File: src/rtl/issue_queue_pkg.sv
// Shared definitions for the issue queue and the reservation stations it feeds.
// Purpose : opcode constants, instruction field positions, the opcode class
//           type and small field-extraction helpers, so that every block
//           decodes instructions the same way.
// Ports   : none (package).
package issue_queue_pkg;

  // Default queue geometry
  localparam int IQ_DEPTH = 8;

  // Instruction word layout: [12:10] Rz, [9:7] Ry, [6:4] Rx, [3:0] opcode
  localparam int INST_W     = 16;
  localparam int OPCODE_W   = 4;
  localparam int OPCODE_LSB = 0;
  localparam int REG_W      = 3;
  localparam int RX_LSB     = 4;
  localparam int RY_LSB     = 7;
  localparam int RZ_LSB     = 10;

  // Opcodes understood by the reservation stations
  localparam logic [OPCODE_W-1:0] OP_ADD  = 4'b0000;
  localparam logic [OPCODE_W-1:0] OP_SUB  = 4'b0001;
  localparam logic [OPCODE_W-1:0] OP_ADDI = 4'b0100;
  localparam logic [OPCODE_W-1:0] OP_LD   = 4'b0010;
  localparam logic [OPCODE_W-1:0] OP_SD   = 4'b0011;

  // Which reservation station (if any) an opcode belongs to
  typedef enum logic [1:0] {
    CLASS_ADD     = 2'd0,
    CLASS_MEM     = 2'd1,
    CLASS_ILLEGAL = 2'd2
  } opclass_e;

  function automatic logic [OPCODE_W-1:0] getOpcode(input logic [INST_W-1:0] inst);
    return inst[OPCODE_LSB +: OPCODE_W];
  endfunction

  function automatic logic [REG_W-1:0] getRx(input logic [INST_W-1:0] inst);
    return inst[RX_LSB +: REG_W];
  endfunction

  function automatic logic [REG_W-1:0] getRy(input logic [INST_W-1:0] inst);
    return inst[RY_LSB +: REG_W];
  endfunction

  function automatic logic [REG_W-1:0] getRz(input logic [INST_W-1:0] inst);
    return inst[RZ_LSB +: REG_W];
  endfunction

  // Class lookup in one place so the decoder and any station agree
  function automatic opclass_e classifyOpcode(input logic [OPCODE_W-1:0] op);
    opclass_e cls;
    case (op)
      OP_ADD, OP_SUB, OP_ADDI: cls = CLASS_ADD;
      OP_LD, OP_SD:            cls = CLASS_MEM;
      default:                 cls = CLASS_ILLEGAL;
    endcase
    return cls;
  endfunction

endpackage

File: src/rtl/issue_queue_opclass_decode.sv
// Opcode class decoder for the issue queue head entry.
// Purpose : purely combinational; maps a 4-bit opcode onto exactly one of
//           the ADD, MEM or ILLEGAL classes.
// Ports   : i_opcode    - opcode field of the instruction
//           o_isAdd     - add/sub/addi, goes to the adder station
//           o_isMem     - ld/sd, goes to the load/store station
//           o_isIllegal - anything else, discarded by the queue
module opclass_decode
  import issue_queue_pkg::*;
(
  input  logic [OPCODE_W-1:0] i_opcode,
  output logic                o_isAdd,
  output logic                o_isMem,
  output logic                o_isIllegal
);

  opclass_e w_class;

  // Class selection is shared with the package so all users agree on it
  always_comb begin
    w_class     = classifyOpcode(i_opcode);
    o_isAdd     = 1'b0;
    o_isMem     = 1'b0;
    o_isIllegal = 1'b0;
    case (w_class)
      CLASS_ADD: o_isAdd     = 1'b1;
      CLASS_MEM: o_isMem     = 1'b1;
      default:   o_isIllegal = 1'b1;
    endcase
  end

endmodule

File: src/rtl/issue_queue.sv
// In-order instruction issue queue feeding an adder and a load/store
// reservation station.
// Purpose : circular FIFO of fetched instructions; each cycle the head entry
//           is either handed to its station (registered strobe), discarded
//           as illegal (registered pulse), or held until its station frees up.
// Ports   : i_clk, i_reset        - clock, synchronous active-high reset
//           i_instIn, i_instValid - enqueue request
//           o_instReady           - queue not full (registered count only)
//           i_disponivelAdd/Mem   - station has a free line
//           o_instruction         - last dispatched instruction
//           o_Adderin, o_LdSdin   - one-cycle capture strobes
//           o_illegalOp           - one-cycle pulse for a discarded head
//           o_count               - current occupancy
module issue_queue
  import issue_queue_pkg::*;
#(
  parameter int DEPTH = IQ_DEPTH
) (
  input  logic                     i_clk,
  input  logic                     i_reset,
  input  logic [INST_W-1:0]        i_instIn,
  input  logic                     i_instValid,
  output logic                     o_instReady,
  input  logic                     i_disponivelAdd,
  input  logic                     i_disponivelMem,
  output logic [INST_W-1:0]        o_instruction,
  output logic                     o_Adderin,
  output logic                     o_LdSdin,
  output logic                     o_illegalOp,
  output logic [$clog2(DEPTH):0]   o_count
);

  localparam int PTR_W = $clog2(DEPTH);
  localparam int CNT_W = PTR_W + 1;

  // DEPTH is a power of two, so pointers wrap by plain overflow
  logic [INST_W-1:0] r_mem [DEPTH];
  logic [PTR_W-1:0]  r_head;
  logic [PTR_W-1:0]  r_tail;
  logic [CNT_W-1:0]  r_count;
  logic [INST_W-1:0] r_instruction;
  logic              r_adderIn;
  logic              r_ldSdIn;
  logic              r_illegalOp;

  logic [INST_W-1:0] w_headInst;
  logic              w_isAdd;
  logic              w_isMem;
  logic              w_isIllegal;
  logic              w_notEmpty;
  logic              w_push;
  logic              w_dispAdd;
  logic              w_dispMem;
  logic              w_dropIllegal;
  logic              w_pop;

  assign w_headInst = r_mem[r_head];

  opclass_decode u_decode (
    .i_opcode    (getOpcode(w_headInst)),
    .o_isAdd     (w_isAdd),
    .o_isMem     (w_isMem),
    .o_isIllegal (w_isIllegal)
  );

  // Ready looks only at the registered count, so a pop in the same cycle
  // cannot make room for a push when the queue is full
  assign o_instReady = (r_count < CNT_W'(DEPTH));
  assign w_notEmpty  = (r_count != '0);
  assign w_push      = i_instValid & o_instReady;

  // Head decision: at most one outcome per cycle and only with a valid head.
  // A head whose station is busy blocks everything behind it.
  always_comb begin
    w_dispAdd     = 1'b0;
    w_dispMem     = 1'b0;
    w_dropIllegal = 1'b0;
    if (w_notEmpty) begin
      w_dispAdd     = w_isAdd & i_disponivelAdd;
      w_dispMem     = w_isMem & i_disponivelMem;
      w_dropIllegal = w_isIllegal;
    end
    w_pop = w_dispAdd | w_dispMem | w_dropIllegal;
  end

  // Storage is never cleared; entries outside head..tail are don't-care
  always_ff @(posedge i_clk) begin
    if (w_push) begin
      r_mem[r_tail] <= i_instIn;
    end
  end

  // Pointer and occupancy bookkeeping; reset wins over push and pop
  always_ff @(posedge i_clk) begin
    if (i_reset) begin
      r_head  <= '0;
      r_tail  <= '0;
      r_count <= '0;
    end else begin
      if (w_push) begin
        r_tail <= r_tail + PTR_W'(1);
      end
      if (w_pop) begin
        r_head <= r_head + PTR_W'(1);
      end
      case ({w_push, w_pop})
        2'b10:   r_count <= r_count + CNT_W'(1);
        2'b01:   r_count <= r_count - CNT_W'(1);
        default: r_count <= r_count;
      endcase
    end
  end

  // Registered dispatch outputs; strobes fall back to 0 every cycle and the
  // instruction bus keeps its value unless a station is being fed
  always_ff @(posedge i_clk) begin
    if (i_reset) begin
      r_instruction <= '0;
      r_adderIn     <= 1'b0;
      r_ldSdIn      <= 1'b0;
      r_illegalOp   <= 1'b0;
    end else begin
      r_adderIn   <= w_dispAdd;
      r_ldSdIn    <= w_dispMem;
      r_illegalOp <= w_dropIllegal;
      if (w_dispAdd || w_dispMem) begin
        r_instruction <= w_headInst;
      end
    end
  end

  assign o_instruction = r_instruction;
  assign o_Adderin     = r_adderIn;
  assign o_LdSdin      = r_ldSdIn;
  assign o_illegalOp   = r_illegalOp;
  assign o_count       = r_count;

endmodule

File: config.mk
export PLATFORM = asap7
export DESIGN_NAME = issue_queue
export DESIGN_NICKNAME = d
export VERILOG_FILES = /design/src/rtl/issue_queue_pkg.sv /design/src/rtl/issue_queue_opclass_decode.sv /design/src/rtl/issue_queue.sv
export SDC_FILE = /design/constraint.sdc
export NUM_CORES = 1
export LEC_CHECK = 0
export BUFFER_PORTS_ARGS = -buffer_cell BUFx3_ASAP7_75t_R
export CAP_MARGIN = 0
export CORE_ASPECT_RATIO = 0.5
export CORE_MARGIN = 1
export CORE_UTILIZATION = 58
export CORNER = BC
export DETAILED_ROUTE_END_ITERATION = 6
export PLACE_DENSITY_LB_ADDON = 0.15
export SETUP_SLACK_MARGIN = 5.0
export SYNTH_ARGS = -nofsm -noshare
export SYNTH_HDL_FRONTEND = slang
export SYNTH_SLANG_ARGS = --single-unit
export TNS_END_PERCENT = 30
File: constraint.sdc
# times in ps, capacitances in fF
create_clock -name i_clk -period 400 [get_ports i_clk]
set_clock_uncertainty 5 [all_clocks]
set_input_delay 40 -clock i_clk [delete_from_list [all_inputs] [get_ports i_clk]]
set_output_delay 40 -clock i_clk [all_outputs]
set_load 10 [all_outputs]
Word-level counts from Yosys, hierarchy flattened

Memories as Yosys holds them, arrays and structs flattened. A register that Yosys moved wholly into a read port is not among the register bits.
Index checks and enable logic that the tools add are counted.
W data, S select, Z words.

Bitwise operators: 5
Multiply operators: 0
Shift operators: 0
Order comparisons: 1
Reduce and logical (&&, ||, !) cells: 8
Add/subtract/negate cells: 4
Mux-type cells: 12
Equal/unequal tests: 7
Div/mod/pow operators: 0

Operator list:

| kind                  | count |
|---|---|
| $eq A4 B2 Y1 const B  | 2 |
| $mux W1               | 8 |
| $pmux W4 S2           | 1 |
| $add A3 B1 Y3 const B | 2 |
| $mux W3               | 2 |
| $add A4 B1 Y4 const B | 1 |
| $eq A2 B1 Y1 const B  | 2 |
| $eq A4 B1 Y1 const B  | 1 |
| $eq A4 B3 Y1 const B  | 1 |
| $logic_not A4 Y1      | 1 |
| $lt A4 B4 Y1 const B  | 1 |
| $pmux W2 S2           | 1 |
| $reduce_bool A4 Y1    | 1 |
| $reduce_or A2 Y1      | 2 |
| $sub A4 B1 Y4 const B | 1 |
| $and A1 B1 Y1         | 3 |
| $reduce_or A3 Y1      | 1 |
| $eq A2 B2 Y1 const B  | 1 |
| $logic_not A2 Y1      | 1 |
| $or A1 B1 Y1          | 2 |
| $reduce_bool A2 Y1    | 1 |
| $logic_or A1 B1 Y1    | 1 |

Logic and storage cells: 45
Output and inout port bits: 24
Memory bits (read-only): 0
Input port bits: 21
Bits in latches: 0
Flip-flop bits (word level): 29
Memories kept: 1
RAM bits: 128

Memories:

| memory | depth | width | read ports | clocked after Yosys merged registers in | wr ports | line              | text |
|---|---|---|---|---|---|---|---|
| r_mem  | 8     | 16    | 1          | 1                                       | 1        | issue_queue.sv:37 | `logic [INST_W-1:0] r_mem [DEPTH];` |

Longest topological paths before layout

Gate-level depths: netlist of the first run.

Word-level depth: 11
Gate-level depth with buffers: 15
Depth with buffers taken out: 12

Cells and area by module

A second synthesis of the first run with hierarchy kept.

Cell total of the unflattened synthesis: 783
Area, all modules: 105.778 um^2

By module, submodules not included:

| module         | area an instance (um^2) | sequential area each (um^2) | cells an instance | instances |
|---|---|---|---|---|
| issue_queue    | 105.238                 | 46.656                      | 777               | 1 |
| opclass_decode | 0.539                   | 0.000                       | 6                 | 1 |

Least setup slack after synthesis of the first run

Ideal clock, no wire load.

Path kind: register to register
Start: reg with a tool-made name
End: reg r_count[1], in the netlist o_count[1]
Library setup time: 15.4 ps
Stages on the path, launching flop included: 14
Required time: 379.6 ps
Arrival: 309.2 ps
Buffers on the path: 2
Path slack: 70.4 ps
Period minus slack after synthesis: 329.6 ps
Cell sequence: DFFHQNx1 -> BUFx2 -> NOR2x1 -> OA211x2 -> AO21x2 -> AOI211x1 -> AOI211x1 -> OR3x1 -> BUFx6f -> AND2x2 -> FAx1 -> INVx1 -> OR3x1 -> OA211x2

RTL lines:

| what                 | line               | text |
|---|---|---|
| end signal, assigned | issue_queue.sv:107 | `2'b10: r_count <= r_count + CNT_W'(1);` |
| end signal, assigned | issue_queue.sv:108 | `2'b01: r_count <= r_count - CNT_W'(1);` |
| end signal, assigned | issue_queue.sv:109 | `default: r_count <= r_count;` |
| end, declared        | issue_queue.sv:40  | `logic [CNT_W-1:0] r_count;` |

==> results of run 1 <==
through the flow:
step / hold WS [ps] / total power [mW] / setup slack [ps] / cell area (µm²)
2_1_floorplan: 29.7 / 1.92 / 70.4 / 107
6_report: 2.02 / 2.60 / 34.0 / 118
4_1_cts: 0.553 / 2.60 / 38.7 / 118
3_3_place_gp: 35.2 / 2.00 / 40.2 / 110
3_5_place_dp: 35.4 / 2.00 / 33.2 / 110
5_1_grt: 0.254 / 2.67 / 25.8 / 118
cells in the final DEF, fill, tap and decap left out, types with 26 or more instances in the layout:
| cell | netlist | layout |
|---|---|---|
| INVx1 | 86 | 86 |
| AO21x1 | 107 | 107 |
| AND2x2 | 26 | 26 |
| OR3x1 | 29 | 29 |
| DFFHQNx1 | 160 | 159 |
| NAND2x1 | 91 | 91 |
| NOR2x1 | 102 | 102 |
| BUFx3 | 2 | 59 |
| AND3x1 | 31 | 31 |
| OA21x2 | 44 | 44 |
| OA211x2 | 60 | 60 |
worst max-delay path by stage:
stage / startpoint / cells past startpoint / slack (ps) / to
5_1_grt: flip-flop / 11 / 26 / o_count[1]
3_3_place_gp: flip-flop / 11 / 40 / o_count[1]
3_5_place_dp: flip-flop / 11 / 33 / o_count[1]
2_1_floorplan: flip-flop / 13 / 70 / o_count[1]
4_1_cts: flip-flop / 11 / 39 / o_count[1]
6_report: flip-flop / 11 / 34 / o_count[1]
metal layers:
layer	global-route usage [%]	routed length, µm
M7	0	0
M6	0	0
M5	1.96	40
M4	2.83	166
M3	19.6	935
M2	23.9	851
area by class of cell:
cell class | count | area (µm²) | area share [%]
Clock buffer | 20 | 4.27 | 3.62
Clock inverter | 12 | 2.22 | 1.88
Inverter | 87 | 3.82 | 3.23
Multi-Input combinational cell | 540 | 52.1 | 44.1
Sequential cell | 160 | 46.7 | 39.5
Tap cell | 70 | 2.04 | 1.73
Timing Repair Buffer | 83 | 6.98 | 5.91
worst max-delay path: stages, from the launching register on:
cell      delay, ps
DFFHQNx2         74
INVx1            33
AOI21x1          14
AO21x2           25
AOI211x1         17
AOI211x1         31
OR3x1            43
AND2x2           24
FAx1             46
INVx1             9
OR3x1            11
OA211x2          19
registers in the layout, summed over array words and instances (netlist names), named ones only:
name and flops:
o_instruction 16, r_tail 3, o_LdSdin 1, o_count 4, r_head 3, o_Adderin 1
o_illegalOp 1, r_mem 128
where the power goes:
part           leakage (nW)  switching (mW)  internal (mW)  total [mW]
Sequential             23.3           0.134          0.900        1.03
Clock                  5.25           0.276          0.330       0.606
Combinational          48.7           0.474          0.489       0.964
Total                  77.2           0.885           1.72        2.60
logic make-up (layout without fill, tap and decap cells):
family,after synthesis,count (layout)
AND/OR/NAND/NOR,299,299
flip-flops,160,160
buffers and inverters,143,202
XOR/XNOR,4,4
adder cells (fa/ha/maj),1,1
AO/OA/AOI/OAI,236,236
==> impl_metrics.json, run 1 <==
{
  "outcome": "finished, final reports clean",
  "cts_made_buffers": 17,
  "synth_simple_gate_area_share_pct": 24.8,
  "yosysMostFrequentCell": "DFFHQNx1",
  "fin_cells": 972,
  "row_count": 35,
  "postCtsSetupRepairBufs": 0,
  "crit_path_end_kind": "flip-flop",
  "dominantRegCellSynth": "DFFHQNx1",
  "wire_per_inst_um": 2.05,
  "synth-compound-area-share_pct": 23.1,
  "hold_depth": 3,
  "yosys.area.top_type_share_pct": 43.6,
  "ys_ff_latch": 160,
  "p_leak_nw": 77.2,
  "yosysTopAreaCell": "DFFHQNx1",
  "root_buffer": "BUFx4",
  "synthArstFlopShare_pct": 0,
  "clock_path_buffers": 2,
  "post_synth_most_frequent_cells": "DFFHQNx1 (160), AO21x1 (107), NOR2x1 (102), NAND2x1 (91), INVx1 (86)",
  "hold_buffers": 19,
  "hold_class": "in2reg",
  "grt_max_degree": 77,
  "slew_violations": 0,
  "routed_wl_um": 1990,
  "cts_htree_levels": 4,
  "final-setup-viol-count": 0,
  "num-nets-final": 911,
  "grt_first_pass_wirelength_um": 3150,
  "cts_resized": 0,
  "ant_nets": 0,
  "initial_core_util_pct": 59.1,
  "r2r_end": "o_count[1]",
  "syn-num-nets": 865,
  "rsz0062_at_grt": "no",
  "cts_tree": "built",
  "io_pins": 45,
  "core_um2": 181,
  "dieArea_um2": 246,
  "syn_inst": 843,
  "clk_pin_slew_ps": 17,
  "dp.cells": 917,
  "period_share_pct": 91.5,
  "io_buffers": 44,
  "powerDensity_nw_per_um2": 22000,
  "worst_hold_path.endpoint": "r_mem[6][10]",
  "synth_cell_type_count": 35,
  "viasPerCell": 7.39,
  "reg2reg_depth": 11,
  "syn_area_um2": 107,
  "drtIter0Drc": 196,
  "utilization_pct": 65.2,
  "dr.pass1.iters": 4,
  "diodes": 0,
  "maxCapViolCount": 0,
  "fp.dieH_um": 11.6,
  "fin_tns_setup_ps": 0,
  "first_global_vias": 6388,
  "clock_latency_ps": 65,
  "yosys_warnings": 1,
  "drc_errors": 0,
  "synth_area_leaders": "DFFHQNx1 (44%), AO21x1 (8.7%), NOR2x1 (8.3%), NAND2x1 (7.4%), OA211x2 (6.5%)",
  "rrSetupSlack_ps": 34,
  "crit_arrival_ps": 418,
  "slew_headroom_pct": 36.7,
  "vias": 7185,
  "max-vdd-ir-drop_mv": 8.06,
  "finalCriticalPeriod_ps": 366,
  "critPathLaunchType": "flip-flop",
  "nFillCells": 976,
  "syn2layout_area_growth_pct": 10.3,
  "synth_comb_area_leader": "simple AND/OR/NAND/NOR gates",
  "cp_max_fo": 21,
  "synth_xor_area_share_pct": 0.599,
  "crit_type": "reg2reg",
  "hp-start": "i_instIn[10]",
  "die_w_um": 21.2,
  "worstPathRequired_ps": 452,
  "gp_congestion": 0.553,
  "place_hpwl_um": 1300,
  "grt-ovfl-total": 0,
  "grt_usage_pct": 9.92,
  "synth_fa_ha_area_share_pct": 0.191,
  "finalHoldViolations": 0,
  "worstMarginPinSlew_ps": 203,
  "yosysSeqAreaShare_pct": 43.6,
  "syn_area_per_cell_um2": 0.127,
  "post_route_cells_drive_above_1_share_pct": 29.0,
  "clock_sinks": 160,
  "max_clock_freq_mhz": 2730
}
Power figures use the tool's default switching activity.
==> inputs of run 2 (changes only) <==
--- a/config.mk
+++ b/config.mk
@@ -9,7 +9,7 @@
 export CAP_MARGIN = 0
 export CORE_ASPECT_RATIO = 0.5
 export CORE_MARGIN = 1
-export CORE_UTILIZATION = 58
+export CORE_UTILIZATION = 50
 export CORNER = BC
 export DETAILED_ROUTE_END_ITERATION = 6
 export PLACE_DENSITY_LB_ADDON = 0.15
==> run 2 against run 1 <==
Against the previous run:
- design area is 0.19% lower
- via count decreased by 0.22%
- power down 0.56%
==> impl_metrics.json, run 2 (synthesized netlist as in run 1, its figures left out) <==
{
  "outcome": "finished, final reports clean",
  "clock_path_buffers": 2,
  "grt-ovfl-total": 0,
  "vias": 7169,
  "critPathLaunchType": "flip-flop",
  "pre_cts_slack_ps": 35.9,
  "worst_hold_path.endpoint": "r_mem[4][14]",
  "p_leak_nw": 77.3,
  "viasPerCell": 7.27,
  "maxCapViolCount": 0,
  "max_clock_freq_mhz": 2770,
  "crit_arrival_ps": 413,
  "drc_errors": 0,
  "top_register": "r_mem",
  "wl_m3_um": 925,
  "slew_headroom_pct": 32.7,
  "fp.dieH_um": 12.3,
  "cts_made_buffers": 17,
  "worstPathRequired_ps": 451,
  "wire_per_inst_um": 2.09,
  "finalHoldViolations": 0,
  "final_area_um2": 118,
  "grt_first_pass_wirelength_um": 3240,
  "dieArea_um2": 280,
  "post_route_cells_drive_above_1_share_pct": 29.7,
  "layout_common_cells": "DFFHQNx1 (159), AO21x1 (107), NOR2x1 (102)",
  "worstMarginPinSlew_ps": 215,
  "powerDensity_nw_per_um2": 22000,
  "period_share_pct": 90.3,
  "num-nets-final": 920,
  "drtIter0Drc": 120,
  "cts_tree": "built",
  "largest_register_ffs": 128,
  "rsz0062_at_grt": "no",
  "io_pins": 45,
  "initial_core_util_pct": 50.6,
  "finalCriticalPeriod_ps": 361,
  "routed_wl_um": 2060,
  "grt_usage_pct": 9.26,
  "postPlaceCellArea_um2": 110,
  "place_hpwl_um": 1330,
  "crit_path_end_kind": "flip-flop",
  "row_count": 38,
  "m2Wirelength_um": 943,
  "fin_tns_setup_ps": 0,
  "routed-wl-m4_um": 142,
  "clk_pin_slew_ps": 12,
  "core_um2": 212,
  "first_global_vias": 6376,
  "max-vdd-ir-drop_mv": 5.97,
  "ant_nets": 0,
  "cp_max_fo": 22,
  "clock_sinks": 160,
  "final-setup-viol-count": 0,
  "postCtsSetupRepairBufs": 0,
  "r2r_end": "o_count[1]",
  "crit_type": "reg2reg",
  "cts_htree_levels": 4,
  "syn2layout_area_growth_pct": 10.1,
  "io_buffers": 44,
  "fin_cells": 986,
  "gp_congestion": 0.557,
  "clock_latency_ps": 64,
  "slew_violations": 0,
  "dp.cells": 922,
  "rrSetupSlack_ps": 39,
  "die_w_um": 22.7,
  "diodes": 0,
  "setup_slack_ps": 38.7,
  "hold_class": "in2reg",
  "root_buffer": "BUFx4",
  "final_common_cell": "DFFHQNx1",
  "dr.pass1.iters": 3,
  "hold_depth": 3,
  "reg2reg_depth": 11,
  "hp-start": "i_instIn[14]",
  "grt_max_degree": 73,
  "cts_resized": 0
}
[run 2: changes by cell type in the layout (fill, tap and decap cells not counted)]
cell,delta
BUFx4f,+3
CKINVDCx6p67,-3
BUFx2,+12
BUFx12,+1
BUFx3,-1
INVx6,-6
CKINVDCx5p33,-1
INVx5,+3
[run 2: timing repair]
item / 4_1_cts / 5_1_grt
hold endpoints to repair: 131 / 23
hold buffers: 23 / 10
setup endpoints to repair: 0 / 0
[run 2: layout make-up]
| class | instances | area, µm² |
|---|---|---|
| clock buffers | 26 | 5.00 |
| clock inverters | 5 | 0.452 |
| fillers | 1129 | 93.7 |
| inverters | 87 | 3.82 |
| multi-input cells | 540 | 52.1 |
| flip-flops and latches | 160 | 46.7 |
| well taps | 76 | 2.22 |
| repair buffers | 92 | 7.63 |
[run 2: per-layer routing]
layer	part of all wire, %	track usage (%)
M4	6.9	2.61
M2	46	23.4
M5	2.3	2.68
M3	45	16.7
M6	0	0
M7	0	0
[run 2: worst max path at each step]
stage | cells after the start | endpoint | slack (ps)
finish | 11 | o_count[1] | 39
global route | 11 | o_count[1] | 23
CTS | 11 | o_count[1] | 40
detailed placement | 11 | o_count[1] | 36
global placement | 11 | o_count[1] | 42
floorplan | 13 | o_count[1] | 70
[run 2: power breakdown]
group	leakage, nW	internal [mW]	switching [mW]
sequential	23.3	0.901	0.131
clock	5.04	0.352	0.239
combinational	49.0	0.491	0.475
total	77.3	1.74	0.845
[run 2: metrics by stage]
stage / hold WS (ps) / total power [mW] / utilization, %
after floorplan: 29.7 / 1.92 / -
after global placement: 36.0 / 2.00 / 52.0
after detailed placement: 36.5 / 2.01 / 52.0
after CTS: 0.487 / 2.59 / 55.4
after global routing: 0.596 / 2.67 / 55.7
final: 3.50 / 2.59 / 55.7
[run 2: critical path, cell delays in order, from the launching register on]
cell and delay (ps):
DFFHQNx2 73, INVx1 34, OAI21x1 14, AO21x2 24
AOI211x1 16, AOI211x1 31, OR3x1 43, AND2x2 24
FAx1 45, INVx1 9, OR3x1 11, OA211x2 19
==> inputs of run 3 (changes only) <==
--- a/config.mk
+++ b/config.mk
@@ -12,7 +12,8 @@
 export CORE_UTILIZATION = 50
 export CORNER = BC
 export DETAILED_ROUTE_END_ITERATION = 6
-export PLACE_DENSITY_LB_ADDON = 0.15
+export HOLD_SLACK_MARGIN = 12.0
+export PLACE_DENSITY_LB_ADDON = 0.08
 export SETUP_SLACK_MARGIN = 5.0
 export SYNTH_ARGS = -nofsm -noshare
 export SYNTH_HDL_FRONTEND = slang
==> constraint.sdc (replaced) <==
# times in ps, capacitances in fF
create_clock -name i_clk -period 292 [get_ports i_clk]
set_clock_uncertainty 5 [all_clocks]
set_input_delay 29.2 -clock i_clk [delete_from_list [all_inputs] [get_ports i_clk]]
set_output_delay 29.2 -clock i_clk [all_outputs]
set_load 10 [all_outputs]
==> run 3 against run 2 <==
Against the previous run:
- the run now ends with negative setup slack unresolved
- via count increased by 3.4%
- routed wire length grew 2.5%
- sequential share of layout area fell by 1.8 points
- worst setup slack lost 51 ps
- hold slack better by 13 ps
- die area unchanged
- register-to-register slack worse by 51 ps
- power increased by 40%
- design area rose by 4.8%
- core utilization increased by 2.7 points
- global-route usage grew 0.30 points
- non-clock buffer count up 73
- critical path type unchanged
- highest routed layer unchanged
==> impl_metrics.json, run 3 (synthesized netlist as in run 1, its figures left out) <==
{
  "ant_nets": 0,
  "crit_type": "reg2reg",
  "pre_cts_slack_ps": -19.4,
  "fp.dieH_um": 12.3,
  "finalCriticalPeriod_ps": 304,
  "outcome": "complete, but fails checks",
  "cts_tree": "built",
  "final_common_cell": "DFFHQNx1",
  "slew_violations": 0,
  "fin_tns_setup_ps": -21.5,
  "crit_arrival_ps": 362,
  "io_buffers": 44,
  "clock_latency_ps": 64,
  "violations": "negative setup slack",
  "finalHoldViolations": 0,
  "place_hpwl_um": 1290,
  "cts_made_buffers": 17,
  "top_register": "r_mem",
  "crit_path_end_kind": "flip-flop",
  "p_leak_nw": 82.6,
  "largest_register_ffs": 128,
  "cp_max_fo": 6,
  "powerDensity_nw_per_um2": 29400,
  "grt-ovfl-total": 0,
  "root_buffer": "BUFx4",
  "cts_htree_levels": 4,
  "grt_usage_pct": 9.56,
  "grt_first_pass_wirelength_um": 3350,
  "period_share_pct": 104,
  "vias": 7414,
  "critPathLaunchType": "flip-flop",
  "initial_core_util_pct": 50.6,
  "diodes": 0,
  "syn2layout_area_growth_pct": 15.4,
  "setup_slack_ps": -12.3,
  "layout_common_cells": "DFFHQNx1 (158), AO21x1 (107), NOR2x1 (102)",
  "dr.pass1.iters": 4,
  "worstPathRequired_ps": 350,
  "final-setup-viol-count": 2,
  "dieArea_um2": 280,
  "slew_headroom_pct": 35.2,
  "routed_wl_um": 2110,
  "post_route_cells_drive_above_1_share_pct": 35.3,
  "clock_sinks": 160,
  "whs_ps": 16.1,
  "drc_errors": 0,
  "clock_path_buffers": 2,
  "total_power_mw": 3.63,
  "drtIter0Drc": 158,
  "rsz0062_at_grt": "yes",
  "maxCapViolCount": 0,
  "max_clock_freq_mhz": 3290,
  "core_um2": 212,
  "gp_congestion": 0.546,
  "postPlaceCellArea_um2": 113,
  "max-vdd-ir-drop_mv": 8.46,
  "num-nets-final": 993,
  "worstMarginPinSlew_ps": 207,
  "wire_per_inst_um": 1.99,
  "hold_class": "in2reg",
  "clk_pin_slew_ps": 11,
  "die_w_um": 22.7,
  "first_global_vias": 6869,
  "viasPerCell": 7.01,
  "final_area_um2": 124,
  "io_pins": 45,
  "row_count": 38,
  "grt_max_degree": 97
}
-- run 3: cell count changes in the layout (fill, tap and decap cells not counted), sizes merged --
cell / previous run / this run
INV: 92 / 91
BUF: 118 / 191
-- run 3: what timing repair did --
item | 4_1_cts | 5_1_grt
setup buffers | 3 | 1
hold endpoints to repair | 136 | 1
pin swaps | 8 | 16
resized for setup | 1 | 5
endpoints found under the setup margin | 2 | 14
gates cloned | 1 | 1
hold buffers | 72 | 1
-- run 3: through the flow --
step           instances  util (%)
6_report            1058      58.4
2_1_floorplan        843         -
5_1_grt             1058      58.4
3_3_place_gp         950      53.3
3_5_place_dp         950      53.3
4_1_cts             1056      58.2
-- run 3: final timing paths --
kind	depth (start not counted)	startpoint	slack [ps]	endpoint
worst max-delay path	14	flip-flop	-12	o_count[1]
worst min-delay path	6	i_reset	16	o_count[3]
worst max register to register	14	flip-flop	-12	o_count[1]
worst min register to register	1	r_head[1]	35	flip-flop
-- run 3: metal layers --
layer  part of all wire, %  track usage (%)  vias up  routed length, µm
M1                       -                -     3056                  -
M2                      45             22.9     3997                953
M3                      45             18.3      286                960
M4                     6.4             2.62       75                136
M5                     2.8             2.98        0                 60
M6                       0                0        0                  0
M7                       0                0        -                  0
-- run 3: cell type report --
| cell class | instances | area, µm² |
|---|---|---|
| multi-input cells | 540 | 52.4 |
| fillers | 1178 | 88.0 |
| clock buffers | 26 | 4.40 |
| inverters | 87 | 3.85 |
| repair buffers | 165 | 13.8 |
| well taps | 76 | 2.22 |
| clock inverters | 4 | 0.292 |
| flip-flops and latches | 160 | 46.7 |
-- run 3: critical path, stage by stage (launching register included) --
cell	delay, ps
DFFHQNx2	46
BUFx6f	19
BUFx6f	14
NAND2x1	6
OA211x2	22
BUFx3	13
AOI21x1	5
OA211x2	30
AOI211x1	14
OR3x1	19
AND2x4	16
FAx1	38
INVx1	8
OR3x1	18
OA211x2	25
-- run 3: where the power goes --
group          internal, mW  switching (mW)  leakage (nW)  total [mW]
clock network         0.407           0.310          4.20       0.717
logic                 0.807           0.702          55.0        1.51
registers              1.24           0.167          23.3        1.40
total                  2.45            1.18          82.6        3.63
